This design was run with a modified .lib file in place of the original IHP SG13G2 PDK's. Gate delays, capacitances and power were changed (see the excerpt below), so these are not the results of the original IHP SG13G2. The PDK's .lef, .gds and wire RC files are unchanged.

$ cat src/rtl/decode_stage_pkg.sv
// decode_stage_pkg: opcodes, control bus widths and the opcode-to-control table
package decode_stage_pkg;
    localparam int NB_EX = 4;
    localparam int NB_MEM = 3;
    localparam int NB_WB = 2;
    localparam int MEM_READ_BIT = 2;
    localparam logic [5:0] OP_RTYPE = 6'h00, OP_J = 6'h02, OP_JAL = 6'h03, OP_BEQ = 6'h04, OP_BNE = 6'h05;
    localparam logic [5:0] OP_ADDI = 6'h08, OP_SLTI = 6'h0A, OP_ANDI = 6'h0C, OP_ORI = 6'h0D, OP_XORI = 6'h0E;
    localparam logic [5:0] OP_LUI = 6'h0F, OP_LB = 6'h20, OP_LH = 6'h21, OP_LW = 6'h23, OP_LBU = 6'h24;
    localparam logic [5:0] OP_LHU = 6'h25, OP_SB = 6'h28, OP_SH = 6'h29, OP_SW = 6'h2B;
    // ex = {reg_dst, alu_src, alu_op[1:0]}, mem = {mem_read, mem_write, branch}, wb = {reg_write, mem_to_reg}
    typedef struct packed {
        logic [NB_EX-1:0]  ex;
        logic [NB_MEM-1:0] mem;
        logic [NB_WB-1:0]  wb;
    } ctrl_t;
    localparam ctrl_t BUBBLE = '0;
    function automatic ctrl_t ctrl_of(input logic [5:0] op);
        case (op)
            OP_RTYPE:                                return '{4'b1010, 3'b000, 2'b10};
            OP_JAL:                                  return '{4'b0000, 3'b000, 2'b10};
            OP_BEQ, OP_BNE:                          return '{4'b0001, 3'b001, 2'b00};
            OP_ADDI:                                 return '{4'b0100, 3'b000, 2'b10};
            OP_SLTI, OP_ANDI, OP_ORI, OP_XORI, OP_LUI: return '{4'b0111, 3'b000, 2'b10};
            OP_LB, OP_LH, OP_LW, OP_LBU, OP_LHU:     return '{4'b0100, 3'b100, 2'b11};
            OP_SB, OP_SH, OP_SW:                     return '{4'b0100, 3'b010, 2'b00};
            default:                                 return BUBBLE;
        endcase
    endfunction
endpackage

$ cat src/rtl/decode_stage_if.sv
// decode_if: IF/ID side, writeback port and ID/EX side of the decode stage
interface decode_if #(parameter int LEN = 32, parameter int NB = 5);
    import decode_stage_pkg::*;
    logic              in_valid;
    logic [LEN-1:0]    in_pc_jump;
    logic [LEN-1:0]    in_instruccion;
    logic              in_flush;
    logic              RegWrite;
    logic [NB-1:0]     write_register;
    logic [LEN-1:0]    write_data;
    logic              out_stall;
    logic              out_valid;
    logic [LEN-1:0]    out_pc_jump;
    logic [LEN-1:0]    out_jump_addr;
    logic              out_jump;
    logic [LEN-1:0]    out_reg1;
    logic [LEN-1:0]    out_reg2;
    logic [LEN-1:0]    out_imm;
    logic [NB-1:0]     out_rs;
    logic [NB-1:0]     out_rt;
    logic [NB-1:0]     out_rd;
    logic [4:0]        out_shamt;
    logic [NB_EX-1:0]  execute_bus;
    logic [NB_MEM-1:0] memory_bus;
    logic [NB_WB-1:0]  writeBack_bus;
    modport master (
        output in_valid, in_pc_jump, in_instruccion, in_flush, RegWrite, write_register, write_data,
        input  out_stall, out_valid, out_pc_jump, out_jump_addr, out_jump, out_reg1, out_reg2, out_imm,
               out_rs, out_rt, out_rd, out_shamt, execute_bus, memory_bus, writeBack_bus
    );
    modport slave (
        input  in_valid, in_pc_jump, in_instruccion, in_flush, RegWrite, write_register, write_data,
        output out_stall, out_valid, out_pc_jump, out_jump_addr, out_jump, out_reg1, out_reg2, out_imm,
               out_rs, out_rt, out_rd, out_shamt, execute_bus, memory_bus, writeBack_bus
    );
endinterface

$ cat src/rtl/decode_stage_regfile_bypass.sv
// regfile_bypass: NREGS x LEN register file, 2 read / 1 write, write-first bypass, sync clear
module regfile_bypass #(
    parameter int LEN = 32,
    parameter int NREGS = 32,
    parameter int NB = $clog2(NREGS)
) (
    input  logic           clk,
    input  logic           reset,
    input  logic           we,
    input  logic [NB-1:0]  wa,
    input  logic [LEN-1:0] wd,
    input  logic [NB-1:0]  ra1,
    input  logic [NB-1:0]  ra2,
    output logic [LEN-1:0] rd1,
    output logic [LEN-1:0] rd2
);
    logic [LEN-1:0] regs [NREGS];
    // clear everything on reset, otherwise write any register except r0
    always_ff @(posedge clk) begin
        if (!reset)
            for (int i = 0; i < NREGS; i++) regs[i] <= '0;
        else if (we && wa != '0)
            regs[wa] <= wd;
    end
    assign rd1 = (ra1 == '0) ? '0 : (we && wa == ra1) ? wd : regs[ra1];
    assign rd2 = (ra2 == '0) ? '0 : (we && wa == ra2) ? wd : regs[ra2];
endmodule

$ cat src/rtl/decode_stage.sv
// decode_stage: ID stage with regfile, immediate extension, jump target, load-use stall and ID/EX register
module decode_stage import decode_stage_pkg::*; #(
    parameter int LEN = 32,
    parameter int NREGS = 32,
    parameter int NB = $clog2(NREGS)
) (
    input logic clk,
    input logic reset,
    decode_if.slave d
);
    logic [5:0]     op;
    logic [NB-1:0]  rs, rt, rd;
    logic [LEN-1:0] rd1, rd2, imm;
    logic           bubble;
    ctrl_t          ctrl;
    assign op = d.in_instruccion[31:26];
    assign rs = NB'(d.in_instruccion[25:21]);
    assign rt = NB'(d.in_instruccion[20:16]);
    assign rd = NB'(d.in_instruccion[15:11]);
    assign ctrl = ctrl_of(op);
    assign imm = (op inside {OP_ANDI, OP_ORI, OP_XORI}) ? LEN'(d.in_instruccion[15:0]) :
                 (op == OP_LUI) ? LEN'({d.in_instruccion[15:0], 16'h0000}) :
                 {{(LEN-16){d.in_instruccion[15]}}, d.in_instruccion[15:0]};
    assign d.out_stall = d.out_valid && d.memory_bus[MEM_READ_BIT] && d.out_rt != '0 &&
                         (d.out_rt == rs || d.out_rt == rt) && d.in_valid && !d.in_flush;
    assign bubble = d.out_stall || d.in_flush || !d.in_valid;

    regfile_bypass #(.LEN(LEN), .NREGS(NREGS), .NB(NB)) u_rf (
        .clk(clk), .reset(reset), .we(d.RegWrite), .wa(d.write_register), .wd(d.write_data),
        .ra1(rs), .ra2(rt), .rd1(rd1), .rd2(rd2)
    );

    // ID/EX register: zeroed on reset or bubble, otherwise loads the decoded instruction
    always_ff @(posedge clk) begin
        if (!reset || bubble) begin
            d.out_valid     <= 1'b0;
            d.out_pc_jump   <= '0;
            d.out_jump_addr <= '0;
            d.out_jump      <= 1'b0;
            d.out_reg1      <= '0;
            d.out_reg2      <= '0;
            d.out_imm       <= '0;
            d.out_rs        <= '0;
            d.out_rt        <= '0;
            d.out_rd        <= '0;
            d.out_shamt     <= '0;
            d.execute_bus   <= BUBBLE.ex;
            d.memory_bus    <= BUBBLE.mem;
            d.writeBack_bus <= BUBBLE.wb;
        end else begin
            d.out_valid     <= 1'b1;
            d.out_pc_jump   <= d.in_pc_jump;
            d.out_jump_addr <= {d.in_pc_jump[LEN-1:28], d.in_instruccion[25:0], 2'b00};
            d.out_jump      <= op == OP_J || op == OP_JAL;
            d.out_reg1      <= rd1;
            d.out_reg2      <= rd2;
            d.out_imm       <= imm;
            d.out_rs        <= rs;
            d.out_rt        <= rt;
            d.out_rd        <= rd;
            d.out_shamt     <= d.in_instruccion[10:6];
            d.execute_bus   <= ctrl.ex;
            d.memory_bus    <= ctrl.mem;
            d.writeBack_bus <= ctrl.wb;
        end
    end
endmodule

$ cat src/flat_wrapper.sv
// flat-port wrapper written by rule: the top's interface ports become plain ports
module decode_stage_flat import decode_stage_pkg::*;
#(
    parameter int LEN = 32,
    parameter int NREGS = 32,
    parameter int NB = $clog2(NREGS)
)
  (clk, reset, d_in_valid, d_in_pc_jump, d_in_instruccion, d_in_flush, d_RegWrite, d_write_register, d_write_data, d_out_stall, d_out_valid, d_out_pc_jump, d_out_jump_addr, d_out_jump, d_out_reg1, d_out_reg2, d_out_imm, d_out_rs, d_out_rt, d_out_rd, d_out_shamt, d_execute_bus, d_memory_bus, d_writeBack_bus);
  decode_if #(.LEN(LEN), .NB(NB)) d_i ();
  input logic clk;
  input logic reset;
  input wire logic [$bits(d_i.in_valid)-1:0] d_in_valid;
  input wire logic [$bits(d_i.in_pc_jump)-1:0] d_in_pc_jump;
  input wire logic [$bits(d_i.in_instruccion)-1:0] d_in_instruccion;
  input wire logic [$bits(d_i.in_flush)-1:0] d_in_flush;
  input wire logic [$bits(d_i.RegWrite)-1:0] d_RegWrite;
  input wire logic [$bits(d_i.write_register)-1:0] d_write_register;
  input wire logic [$bits(d_i.write_data)-1:0] d_write_data;
  output wire logic [$bits(d_i.out_stall)-1:0] d_out_stall;
  output wire logic [$bits(d_i.out_valid)-1:0] d_out_valid;
  output wire logic [$bits(d_i.out_pc_jump)-1:0] d_out_pc_jump;
  output wire logic [$bits(d_i.out_jump_addr)-1:0] d_out_jump_addr;
  output wire logic [$bits(d_i.out_jump)-1:0] d_out_jump;
  output wire logic [$bits(d_i.out_reg1)-1:0] d_out_reg1;
  output wire logic [$bits(d_i.out_reg2)-1:0] d_out_reg2;
  output wire logic [$bits(d_i.out_imm)-1:0] d_out_imm;
  output wire logic [$bits(d_i.out_rs)-1:0] d_out_rs;
  output wire logic [$bits(d_i.out_rt)-1:0] d_out_rt;
  output wire logic [$bits(d_i.out_rd)-1:0] d_out_rd;
  output wire logic [$bits(d_i.out_shamt)-1:0] d_out_shamt;
  output wire logic [$bits(d_i.execute_bus)-1:0] d_execute_bus;
  output wire logic [$bits(d_i.memory_bus)-1:0] d_memory_bus;
  output wire logic [$bits(d_i.writeBack_bus)-1:0] d_writeBack_bus;
  assign d_i.in_valid = d_in_valid;
  assign d_i.in_pc_jump = d_in_pc_jump;
  assign d_i.in_instruccion = d_in_instruccion;
  assign d_i.in_flush = d_in_flush;
  assign d_i.RegWrite = d_RegWrite;
  assign d_i.write_register = d_write_register;
  assign d_i.write_data = d_write_data;
  assign d_out_stall = d_i.out_stall;
  assign d_out_valid = d_i.out_valid;
  assign d_out_pc_jump = d_i.out_pc_jump;
  assign d_out_jump_addr = d_i.out_jump_addr;
  assign d_out_jump = d_i.out_jump;
  assign d_out_reg1 = d_i.out_reg1;
  assign d_out_reg2 = d_i.out_reg2;
  assign d_out_imm = d_i.out_imm;
  assign d_out_rs = d_i.out_rs;
  assign d_out_rt = d_i.out_rt;
  assign d_out_rd = d_i.out_rd;
  assign d_out_shamt = d_i.out_shamt;
  assign d_execute_bus = d_i.execute_bus;
  assign d_memory_bus = d_i.memory_bus;
  assign d_writeBack_bus = d_i.writeBack_bus;
  decode_stage #(.LEN(LEN), .NREGS(NREGS), .NB(NB)) u_core (.clk(clk), .reset(reset), .d(d_i));
endmodule
$ cat config.mk
export PLATFORM = ihp-sg13g2
export DESIGN_NAME = decode_stage_flat
export DESIGN_NICKNAME = d
export VERILOG_FILES = /design/src/rtl/decode_stage_pkg.sv /design/src/rtl/decode_stage_if.sv /design/src/rtl/decode_stage_regfile_bypass.sv /design/src/rtl/decode_stage.sv /design/src/flat_wrapper.sv
export SDC_FILE = /design/constraint.sdc
export NUM_CORES = 2
export LEC_CHECK = 0
export ABC_AREA = 1
export BUFFER_PORTS_ARGS = -buffer_cell sg13g2_buf_2
export CAP_MARGIN = 20
export CORE_MARGIN = 22
export CORE_UTILIZATION = 44
export CTS_BUF_LIST = sg13g2_buf_4
export DETAILED_ROUTE_END_ITERATION = 8
export LIB_FILES = /design/modified/sg13g2_stdcell_typ_1p20V_25C.lib
export SLEW_MARGIN = 20
export SYNTH_ARGS = -nofsm -noshare
export SYNTH_HDL_FRONTEND = slang
export SYNTH_HIERARCHICAL = 1
export SYNTH_SLANG_ARGS = --single-unit
$ cat constraint.sdc
create_clock -name clk -period 3.1 [get_ports clk]
set_input_delay 0.31 -clock clk [delete_from_list [all_inputs] [get_ports clk]]
set_output_delay 0.31 -clock clk [all_outputs]
set_load 0.02 [all_outputs]
$ cat ihp-sg13g2_excerpts/config.mk
# Excerpt of ihp-sg13g2/config.mk
# A value set with ?= is a default, which the design's own settings replace.
export DONT_USE_CELLS += \
sg13g2_lgcp_1 \
sg13g2_sighold \
sg13g2_slgcp_1 \
sg13g2_dfrbp_2
export MIN_ROUTING_LAYER    ?= Metal2
export MAX_ROUTING_LAYER    ?= Metal5
$ cat ihp-sg13g2_excerpts/tech.lef
# Excerpt of ihp-sg13g2/lef/sg13g2_tech.lef
LAYER Metal2
  TYPE ROUTING ;
  DIRECTION VERTICAL ;
  PITCH 0.48 ;
  WIDTH 0.20 ;
END Metal2
LAYER Metal3
  TYPE ROUTING ;
  DIRECTION HORIZONTAL ;
  PITCH 0.42 ;
  WIDTH 0.20 ;
END Metal3
LAYER Metal4
  TYPE ROUTING ;
  DIRECTION VERTICAL ;
  PITCH 0.48 ;
  WIDTH 0.20 ;
END Metal4
LAYER Metal5
  TYPE ROUTING ;
  DIRECTION HORIZONTAL ;
  PITCH 0.42 ;
  WIDTH 0.20 ;
END Metal5
# Excerpt of ihp-sg13g2/lef/sg13g2_stdcell.lef
SITE CoreSite
  CLASS CORE ;
  SIZE 0.48 BY 3.78 ;
END CoreSite
$ cat ihp-sg13g2_excerpts/setRC.tcl
# Excerpt of ihp-sg13g2/setRC.tcl
# kohm/um and pF/um, for estimates until the routed wires are extracted.
set_layer_rc -layer Metal2 -resistance 2.53519E-03 -capacitance 1.69121E-04
set_layer_rc -layer Metal3 -resistance 1.54329E-03 -capacitance 1.82832E-04
set_layer_rc -layer Metal4 -resistance 6.31424E-04 -capacitance 1.66454E-04
set_layer_rc -layer Metal5 -resistance 6.84051E-04 -capacitance 8.57431E-05
set_wire_rc -signal -resistance 2.07259E-03 -capacitance 1.73072E-04
set_wire_rc -clock -resistance 2.48603E-03 -capacitance 1.44812E-04
$ cat ihp-sg13g2_excerpts/modified/cells.lib
/* Modified .lib (not the original IHP SG13G2 values) */
/* An excerpt, not the whole library; the values are the modified ones that the flow read. It holds,
   for a selection of cell families, the type with the most total area after synthesis. Some cells
   of the worst setup path after synthesis are included. Delay tables are given for some arcs of
   that path, cut to the rows and columns near its slews and loads. The other tables are samples,
   cut to their first index points. Other cells, attributes and tables are omitted. */
/* /design/modified/sg13g2_stdcell_typ_1p20V_25C.lib (modified) */
library (sg13g2_stdcell_typ_1p20V_25C) {
  delay_model : table_lookup;
  capacitive_load_unit (1,pf);
  leakage_power_unit : "1pW";
  time_unit : "1ns";
  voltage_unit : "1V";
  input_threshold_pct_fall : 50;
  input_threshold_pct_rise : 50;
  nom_voltage : 1.2;
  output_threshold_pct_fall : 50;
  output_threshold_pct_rise : 50;
  slew_lower_threshold_pct_fall : 20;
  slew_lower_threshold_pct_rise : 20;
  slew_upper_threshold_pct_fall : 80;
  slew_upper_threshold_pct_rise : 80;
  power_lut_template (POWER_7x7ds1) {
    variable_1 : input_transition_time;
    variable_2 : total_output_net_capacitance;
  }
  lu_table_template (TIMING_DELAY_7x7ds1) {
    variable_1 : input_net_transition;
    variable_2 : total_output_net_capacitance;
  }
  power_lut_template (passive_POWER_7x1ds1) {
    variable_1 : input_transition_time;
  }
  cell (sg13g2_a21oi_1) {
    area : 9.072;
    cell_leakage_power : 131.649;
    pin (Y) {
      direction : "output";
      function : "!((A1*A2)+B1)";
      timing () {
        related_pin : "A1";
        timing_sense : negative_unate;
        timing_type : combinational;
        cell_rise (TIMING_DELAY_7x7ds1) {
          index_1 ("0.0186, 0.0966, 0.174");
          index_2 ("0.001, 0.0234, 0.039");
          values ( \
            "0.045972, 0.175129, 0.263361", \
            "0.0711948, 0.206939, 0.295587", \
            "0.0850019, 0.233683, 0.323459" \
          );
        }
      }
    }
    pin (A1) {
      direction : "input";
      capacitance : 0.00331531;
      rise_capacitance : 0.00328451;
      fall_capacitance : 0.00334611;
    }
    pin (A2) {
      direction : "input";
      capacitance : 0.00335444;
      rise_capacitance : 0.0034054;
      fall_capacitance : 0.00330348;
    }
    pin (B1) {
      direction : "input";
      capacitance : 0.00316612;
      rise_capacitance : 0.00324368;
      fall_capacitance : 0.00308857;
    }
  }
  cell (sg13g2_and2_1) {
    area : 9.072;
    cell_leakage_power : 161.004;
    pin (X) {
      direction : "output";
      function : "(A*B)";
      timing () {
        related_pin : "B";
        timing_sense : positive_unate;
        timing_type : combinational;
        cell_rise (TIMING_DELAY_7x7ds1) {
          index_1 ("0.0186, 0.0966");
          index_2 ("0.001, 0.0234, 0.039");
          values ( \
            "0.0970842, 0.191399, 0.251117", \
            "0.139441, 0.234837, 0.294632" \
          );
        }
      }
    }
    pin (A) {
      direction : "input";
      capacitance : 0.00211032;
      rise_capacitance : 0.00211183;
      fall_capacitance : 0.00210881;
    }
    pin (B) {
      direction : "input";
      capacitance : 0.00210498;
      rise_capacitance : 0.00214928;
      fall_capacitance : 0.00206067;
    }
  }
  cell (sg13g2_buf_2) {
    area : 9.072;
    cell_leakage_power : 217.854;
    pin (X) {
      direction : "output";
      function : "A";
    }
    pin (A) {
      direction : "input";
      capacitance : 0.00314311;
      rise_capacitance : 0.0031956;
      fall_capacitance : 0.00309062;
    }
  }
  cell (sg13g2_buf_8) {
    area : 23.5872;
    pin (X) {
      direction : "output";
      function : "A";
      timing () {
        related_pin : "A";
        timing_sense : positive_unate;
        timing_type : combinational;
        cell_fall (TIMING_DELAY_7x7ds1) {
          index_1 ("0.0186, 0.0966");
          index_2 ("0.001, 0.1872");
          values ( \
            "0.0680841, 0.138871", \
            "0.108214, 0.180307" \
          );
        }
      }
    }
    pin (A) {
      direction : "input";
      capacitance : 0.0102789;
      rise_capacitance : 0.0104506;
      fall_capacitance : 0.0101073;
    }
  }
  cell (sg13g2_dfrbpq_1) {
    area : 48.9888;
    cell_leakage_power : 796.405;
    pin (Q) {
      direction : "output";
      function : "IQ";
      timing () {
        related_pin : "CLK";
        timing_sense : non_unate;
        timing_type : rising_edge;
        cell_rise (TIMING_DELAY_7x7ds1) {
          index_1 ("0.0186, 0.0966");
          index_2 ("0.001, 0.0234");
          values ( \
            "0.134428, 0.190538", \
            "0.166739, 0.223344" \
          );
        }
      }
    }
    pin (CLK) {
      direction : "input";
      capacitance : 0.00304665;
      rise_capacitance : 0.00326629;
      fall_capacitance : 0.0027904;
      internal_power () {
        rise_power (passive_POWER_7x1ds1) {
          index_1 ("0.0186, 0.0966");
          values ( \
            "0.00784323, 0.00756895" \
          );
        }
      }
    }
    pin (D) {
      direction : "input";
      capacitance : 0.00156158;
      rise_capacitance : 0.00155048;
      fall_capacitance : 0.00157269;
    }
    pin (RESET_B) {
      direction : "input";
      capacitance : 0.00559533;
      rise_capacitance : 0.00560625;
      fall_capacitance : 0.00558622;
    }
    ff (IQ,IQN) {
      clear : "RESET_B'";
      clocked_on : "CLK";
      next_state : "D";
    }
  }
  cell (sg13g2_inv_1) {
    area : 5.4432;
    cell_leakage_power : 99.5451;
    pin (Y) {
      direction : "output";
      function : "!(A)";
    }
    pin (A) {
      direction : "input";
      capacitance : 0.00324022;
      rise_capacitance : 0.0032987;
      fall_capacitance : 0.00318175;
    }
  }
  cell (sg13g2_inv_4) {
    area : 10.8864;
    pin (Y) {
      direction : "output";
      function : "!(A)";
      timing () {
        related_pin : "A";
        timing_sense : negative_unate;
        timing_type : combinational;
        cell_fall (TIMING_DELAY_7x7ds1) {
          index_1 ("0.0186, 0.0966, 0.174");
          index_2 ("0.001, 0.0936, 0.156");
          values ( \
            "0.0165899, 0.0735566, 0.109082", \
            "0.0326199, 0.120031, 0.158677", \
            "0.0407326, 0.15466, 0.200294" \
          );
        }
      }
    }
    pin (A) {
      direction : "input";
      capacitance : 0.0126798;
      rise_capacitance : 0.0129072;
      fall_capacitance : 0.0124524;
    }
  }
  cell (sg13g2_nand2_1) {
    area : 7.2576;
    cell_leakage_power : 174.678;
    pin (Y) {
      direction : "output";
      function : "!(A*B)";
      timing () {
        related_pin : "B";
        timing_sense : negative_unate;
        timing_type : combinational;
        cell_fall (TIMING_DELAY_7x7ds1) {
          index_1 ("0.0186, 0.0966, 0.174");
          index_2 ("0.001, 0.0234, 0.039");
          values ( \
            "0.0497865, 0.182009, 0.27244", \
            "0.084766, 0.234385, 0.32593", \
            "0.105039, 0.27883, 0.374883" \
          );
        }
      }
      internal_power () {
        related_pin : "B";
        rise_power (POWER_7x7ds1) {
          index_1 ("0.0186, 0.0966");
          index_2 ("0.001, 0.0234, 0.039");
          values ( \
            "0.00224424, 0.00241398, 0.00238558", \
            "0.00206872, 0.00225736, 0.00226334" \
          );
        }
      }
    }
    pin (A) {
      direction : "input";
      capacitance : 0.00317452;
      rise_capacitance : 0.0032204;
      fall_capacitance : 0.00312864;
    }
    pin (B) {
      direction : "input";
      capacitance : 0.00327593;
      rise_capacitance : 0.00340563;
      fall_capacitance : 0.00314622;
    }
  }
  cell (sg13g2_nor2_1) {
    area : 7.2576;
    cell_leakage_power : 110.288;
    pin (Y) {
      direction : "output";
      function : "!(A+B)";
      timing () {
        related_pin : "B";
        timing_sense : negative_unate;
        timing_type : combinational;
        cell_rise (TIMING_DELAY_7x7ds1) {
          index_1 ("0.0966, 0.174, 0.3294");
          index_2 ("0.001, 0.0234");
          values ( \
            "0.0886438, 0.308846", \
            "0.107425, 0.359402", \
            "0.133056, 0.448196" \
          );
        }
      }
    }
    pin (A) {
      direction : "input";
      capacitance : 0.00304068;
      rise_capacitance : 0.00301218;
      fall_capacitance : 0.00306918;
    }
    pin (B) {
      direction : "input";
      capacitance : 0.00291906;
      rise_capacitance : 0.00299277;
      fall_capacitance : 0.00284534;
    }
  }
  cell (sg13g2_o21ai_1) {
    area : 9.072;
    cell_leakage_power : 252.014;
    pin (Y) {
      direction : "output";
      function : "!((A1+A2)*B1)";
      timing () {
        related_pin : "A2";
        timing_sense : negative_unate;
        timing_type : combinational;
        cell_rise (TIMING_DELAY_7x7ds1) {
          index_1 ("0.0186, 0.0966");
          index_2 ("0.001, 0.0234, 0.039");
          values ( \
            "0.0543899, 0.201219, 0.301074", \
            "0.0817446, 0.234353, 0.334536" \
          );
        }
      }
      internal_power () {
        related_pin : "B1";
        rise_power (POWER_7x7ds1) {
          index_1 ("0.0186, 0.0966");
          index_2 ("0.001, 0.0234, 0.039");
          values ( \
            "0.00136365, 0.00177718, 0.00177104", \
            "0.00124016, 0.00158713, 0.0016185" \
          );
        }
      }
    }
    pin (A1) {
      direction : "input";
      capacitance : 0.00293325;
      rise_capacitance : 0.00301384;
      fall_capacitance : 0.00285266;
    }
    pin (A2) {
      direction : "input";
      capacitance : 0.00290632;
      rise_capacitance : 0.00306896;
      fall_capacitance : 0.00274368;
    }
    pin (B1) {
      direction : "input";
      capacitance : 0.00279238;
      rise_capacitance : 0.00287067;
      fall_capacitance : 0.00271409;
    }
  }
  cell (sg13g2_or2_1) {
    area : 9.072;
    cell_leakage_power : 224.045;
    pin (X) {
      direction : "output";
      function : "(A+B)";
      timing () {
        related_pin : "A";
        timing_sense : positive_unate;
        timing_type : combinational;
        cell_rise (TIMING_DELAY_7x7ds1) {
          index_1 ("0.0186, 0.0966");
          index_2 ("0.001, 0.0234");
          values ( \
            "0.0580577, 0.126011", \
            "0.0963363, 0.164829" \
          );
        }
      }
    }
    pin (A) {
      direction : "input";
      capacitance : 0.00207375;
      rise_capacitance : 0.00206581;
      fall_capacitance : 0.00208168;
    }
    pin (B) {
      direction : "input";
      capacitance : 0.00192958;
      rise_capacitance : 0.00197313;
      fall_capacitance : 0.00188603;
    }
  }
  cell (sg13g2_tiehi) {
    area : 7.2576;
    cell_leakage_power : 68.518;
    pin (L_HI) {
      direction : "output";
      function : "1";
    }
  }
  cell (sg13g2_xnor2_1) {
    area : 14.5152;
    cell_leakage_power : 270.726;
    pin (Y) {
      direction : "output";
      function : "!(A^B)";
      timing () {
        related_pin : "A";
        timing_sense : non_unate;
        timing_type : combinational;
        cell_rise (TIMING_DELAY_7x7ds1) {
          index_1 ("0.0186, 0.0966");
          index_2 ("0.001, 0.0234");
          values ( \
            "0.0478686, 0.164045", \
            "0.0721053, 0.192353" \
          );
        }
      }
    }
    pin (A) {
      direction : "input";
      capacitance : 0.00618397;
      rise_capacitance : 0.00622048;
      fall_capacitance : 0.00614746;
    }
    pin (B) {
      direction : "input";
      capacitance : 0.00559714;
      rise_capacitance : 0.00562057;
      fall_capacitance : 0.00557371;
    }
  }
}
Results with the modified .lib:
* Cells and area after synthesis, for the excerpt's cell types
** Instances and area
- dfrbpq_1 :: count 1156, area 56631.1 um2
- o21ai_1 :: count 2563, area 23251.5 um2
- nand2_1 :: count 1504, area 10915.4 um2
- a21oi_1 :: count 775, area 7030.8 um2
- inv_1 :: count 1148, area 6248.8 um2
- buf_2 :: count 370, area 3356.6 um2
- nor2_1 :: count 265, area 1923.3 um2
- buf_8 :: count 64, area 1509.6 um2
- and2_1 :: count 125, area 1134.0 um2
- xnor2_1 :: count 6, area 87.1 um2
- or2_1 :: count 9, area 81.6 um2
- inv_4 :: count 6, area 65.3 um2
- tiehi :: count 2, area 14.5 um2
- types not in the excerpt (20) :: count 735, area 7376.4 um2
- total :: count 8728, area 119626.1 um2

* Worst setup path after synthesis, arc by arc
Ideal clock, no wire load.
** Start of the path
- Path type :: input-to-reg
- Input arrival :: 0.3100 ns
** Arc by arc
- buf_2 :: timing arc A to X, edges fall to fall, input transition 0.0000 ns, fanout 3, load capacitance 0.0196 pF, cell delay 0.0834 ns
- inv_4 :: timing arc A to Y, edges fall to rise, input transition 0.0455 ns, fanout 5, load capacitance 0.0149 pF, cell delay 0.0339 ns
- nand2_1 :: timing arc B to Y, edges rise to fall, input transition 0.0280 ns, fanout 3, load capacitance 0.0112 pF, cell delay 0.1149 ns
- nor2_1 :: timing arc B to Y, edges fall to rise, input transition 0.1081 ns, fanout 1, load capacitance 0.0046 pF, cell delay 0.1279 ns
- buf_4 :: timing arc A to X, edges rise to rise, input transition 0.1105 ns, fanout 6, load capacitance 0.0307 pF, cell delay 0.1540 ns
- inv_4 :: timing arc A to Y, edges rise to fall, input transition 0.0545 ns, fanout 4, load capacitance 0.0217 pF, cell delay 0.0398 ns
- buf_8 :: timing arc A to X, edges fall to fall, input transition 0.0292 ns, fanout 10, load capacitance 0.0293 pF, cell delay 0.0843 ns
- buf_4 :: timing arc A to X, edges fall to fall, input transition 0.0290 ns, fanout 10, load capacitance 0.0274 pF, cell delay 0.0926 ns
- o21ai_1 :: timing arc A2 to Y, edges fall to rise, input transition 0.0388 ns, fanout 1, load capacitance 0.0032 pF, cell delay 0.0763 ns
- a21oi_1 :: timing arc B1 to Y, edges rise to fall, input transition 0.0666 ns, fanout 1, load capacitance 0.0027 pF, cell delay 0.0400 ns
- o21ai_1 :: timing arc B1 to Y, edges fall to rise, input transition 0.0430 ns, fanout 1, load capacitance 0.0031 pF, cell delay 0.0385 ns
- o21ai_1 :: timing arc A2 to Y, edges rise to fall, input transition 0.0686 ns, fanout 1, load capacitance 0.0034 pF, cell delay 0.0603 ns
- a21oi_1 :: timing arc A1 to Y, edges fall to rise, input transition 0.0406 ns, fanout 1, load capacitance 0.0022 pF, cell delay 0.0598 ns
- and2_1 :: timing arc B to X, edges rise to rise, input transition 0.0532 ns, fanout 1, load capacitance 0.0016 pF, cell delay 0.1182 ns
** At the end point
- Arrival time :: 1.4340 ns
- Data required time :: 2.9967 ns
- Path slack :: 1.5627 ns

Results with the modified .lib:
==> results.yml <==
outcome:
  run_status: "finished, violations left"
  failed_checks: "max-fanout violations"
power_and_ir_drop:
  total_power_uw: 23600
  p_leak_uw: 10.9
  peakVddDrop_v: 0.00769
  power_per_cell_area_nw_per_um2: 171
layout:
  final_net_count: 11000
  post-route-cell-area_sq_um: 138000
  nFillCells: 16100
  layout-area-overhead-vs-synth_pct: 15.3
  final_core_utilization: 0.511
  antennaDiodeCount: 0
  layout-drive-gt1-share: 0.0712
clocking:
  cts_root_cell: "buf_4"
  cts.reportedPaths.clkPinSlew_ns: 0.06
  insertion_delay_ns: 0.84
  cts.sinks: 1156
  clock_tree_from_tritoncts: "done"
  clock_tree_buf_depth: 4
  cts_made_buffers: 238
  clock_tree.htree_level_count: 5
floorplanning:
  floorplan.rows: 137
  top_level_ports: 298
  coreArea_sq_um: 270000
  initial_core_util: 0.443
  die_width_um: 565
  die-area_sq_um: 320000
  tapCellCount: 0
  die_extent_in_y_um: 565
sta:
  hold_viol: 0
  final.period_utilization: 0.781
  rsz_0062_raised_after_global_routing: "no"
  setup_violations: 0
  min_period_ns: 2.42
  drv_fanout: 1
  slew_headroom: 0.716
  totalNegativeSetupSlack_ns: 0
  finClkSkew_ns: 0.0401
  max_fclk_mhz: 413
  worst_pin_slew_ns: 0.712
  finalMaxSlewViolations: 0
grt:
  grt_start_max_net_pins: 17
  grt_util_all_layers: 0.139
  via_count_of_the_first_global_routing_pass: 63500
  grt_first_pass_wirelength_um: 509000
  total_global_routing_overflow: 0
  antenna_found_initial: 4
synthesis:
  yosysTopAreaCellShare: 0.473
  synthCells: 8728
  post_synth_instance_area_sq_um: 120000
  ys.flop_type: "dfrbpq_1"
  synth_most_common_cell: "o21ai_1"
  yosys.area.top_type: "dfrbpq_1"
  synthTopCellsByCount: "o21ai_1 (2563), nand2_1 (1504), dfrbpq_1 (1156)"
  synth_warn: 5
  synth_seq_area_share: 0.473
  number_of_synthesized_register_bits: 1156
  synth.lib_cells_used.distinct: 33
  avgSynthCellArea_sq_um: 13.7
  cell_types_with_the_largest_area_share_after_synthesis: "dfrbpq_1 (47%), o21ai_1 (19%), nand2_1 (9.1%), a21oi_1 (5.9%), inv_1 (5.2%)"
worst_setup_path:
  path_class: "input port to flop"
  crit_path_start: "reset"
  crit-reg2reg-launch: "u_core/d.out_jump_addr[20]$_SDFF_PP0_"
  cp-start-kind: "input port"
  timing.critical_path.fanout_max: 8
  timing.critical_path.arrival_ns: 3.14
  cp.required_ns: 3.82
  cp-end-kind: "flop"
route:
  detail_route.drc_violations: 0
  drt-total-wl_um: 359000
  drt.antenna.violating_nets: 0
  detailedRoute.firstPassIterationCount: 5
  dr_wl_metal3_um: 169000
  total_number_of_vias: 67700
  metal2Wirelength_um: 158000
  wl_per_cell_um: 32.5
  detail_route.iter0.violations: 5681
  metal4_length_um: 29400
  routed_via_density: 6.14
place:
  hpwl_um: 282000
  place.gp.congestion: 0.564
  portBuffers: 295
  dpl-instance-area_sq_um: 131000
worst_hold_path:
  hp-start: "d_write_register[1]"
  hold_class: "input port to flop"
run:
  cap_viol_max_count: 0
## area by class of cell
cell class,count,area (sq um),area share
clock inverter,129,798,0.00579
timing repair buffer,1652,14600,0.106
tie,1158,8400,0.0609
sequential,1156,56600,0.411
inverter,1160,6360,0.0461
multi-input combinational,5538,47600,0.345
clock buffer,241,3500,0.0254
## placed cells by master (no fill, tap or decap), types with 3 or more instances in the layout
cell type      synthesis  layout
a21o_1                20      20
a21oi_1              775     775
a221oi_1              16      16
a22oi_1              121     121
and2_1               125     125
buf_1                338    1042
buf_2                370     408
buf_4                 90     271
buf_8                 64      16
dfrbpq_1            1156    1156
dlygate4sd3_1          0     156
inv_1               1148    1244
inv_2                  6      29
inv_4                  6      16
nand2_1             1504    1504
nand2_2               42      42
nand3_1               18      18
nand4_1                3       3
nor2_1               265     265
nor2b_1               52      52
nor3_1                 5       5
o21ai_1             2563    2563
or2_1                  9       9
tiehi                  2    1156
xnor2_1                6       6
xor2_1                 6       6
## registers in the layout, indices dropped and copies added, names as in the netlist
signal	count
u_core/u_rf/regs	992
u_core/d.out_imm	32
u_core/d.out_pc_jump	32
u_core/d.out_reg1	32
u_core/d.out_reg2	32
u_core/d.out_jump_addr	26
u_core/d.execute_bus	4
u_core/d.memory_bus	3
u_core/d.out_jump	1
u_core/d.out_valid	1
u_core/d.writeBack_bus	1
## per-stage QoR
stage          worst slack (ns)  hold WS (ns)  std cells
2_1_floorplan              1.56         0.253       9883
3_3_place_gp              0.423         0.265      10500
3_5_place_dp              0.409         0.268      10500
4_1_cts                   0.853       0.00119      11000
5_1_grt                   0.596        0.0106      11000
6_report                  0.678         0.149      11000
## worst paths after layout
path / to / cells after the start / slack (ns)
worst max-delay path: u_core/u_rf/regs[3][27]$_SDFFCE_PN0P_ / 10 / 0.68
worst min-delay path: u_core/u_rf/regs[2][31]$_SDFFCE_PN0P_ / 7 / 0.15
worst max register to register: u_core/d.execute_bus[3]$_SDFF_PP0_ / 9 / 0.83
worst min register to register: u_core/u_rf/regs[19][15]$_SDFFCE_PN0P_ / 2 / 0.28
## routing by layer
| metal | part of all wire | vias to the layer above | global-route usage |
|---|---|---|---|
| Metal1 | - | 32600 | - |
| Metal2 | 0.44 | 31200 | 0.312 |
| Metal3 | 0.47 | 3764 | 0.240 |
| Metal4 | 0.082 | 155 | 0.0105 |
| Metal5 | 0.0060 | - | 0.00190 |
## cells by family (layout without fill, tap and decap cells)
kind of cell	count (synthesis)	count (layout)	share of synthesized area
compound gates	3495	3495	0.268
simple gates	2031	2031	0.128
buf+inv	2031	3182	0.129
flops	1156	1156	0.473
xor+xnor	12	12	0.00146
other cells	3	1158	0.000182
## what timing repair did
item / 4_1_cts / 5_1_grt
hold buffers: 123 / 33
gates resized for setup: 0 / 0
setup buffers: 0 / 0
hold endpoints to repair: 568 / 48
## power breakdown
| group | switching, uW | internal, uW |
|---|---|---|
| Sequential | 57.7 | 14400 |
| Combinational | 1990 | 606 |
| Clock | 4280 | 2290 |
## critical path: stages
cell and delay, ns:
dlygate4sd3_1 0.38, buf_2 0.20, nand3_1 0.23, nor4_2 0.48, dlygate4sd3_1 0.61, nand2_2 0.14
nand2_2 0.21, buf_4 0.23, buf_1 0.24, o21ai_1 0.10
(Power assumes the default switching activity.)
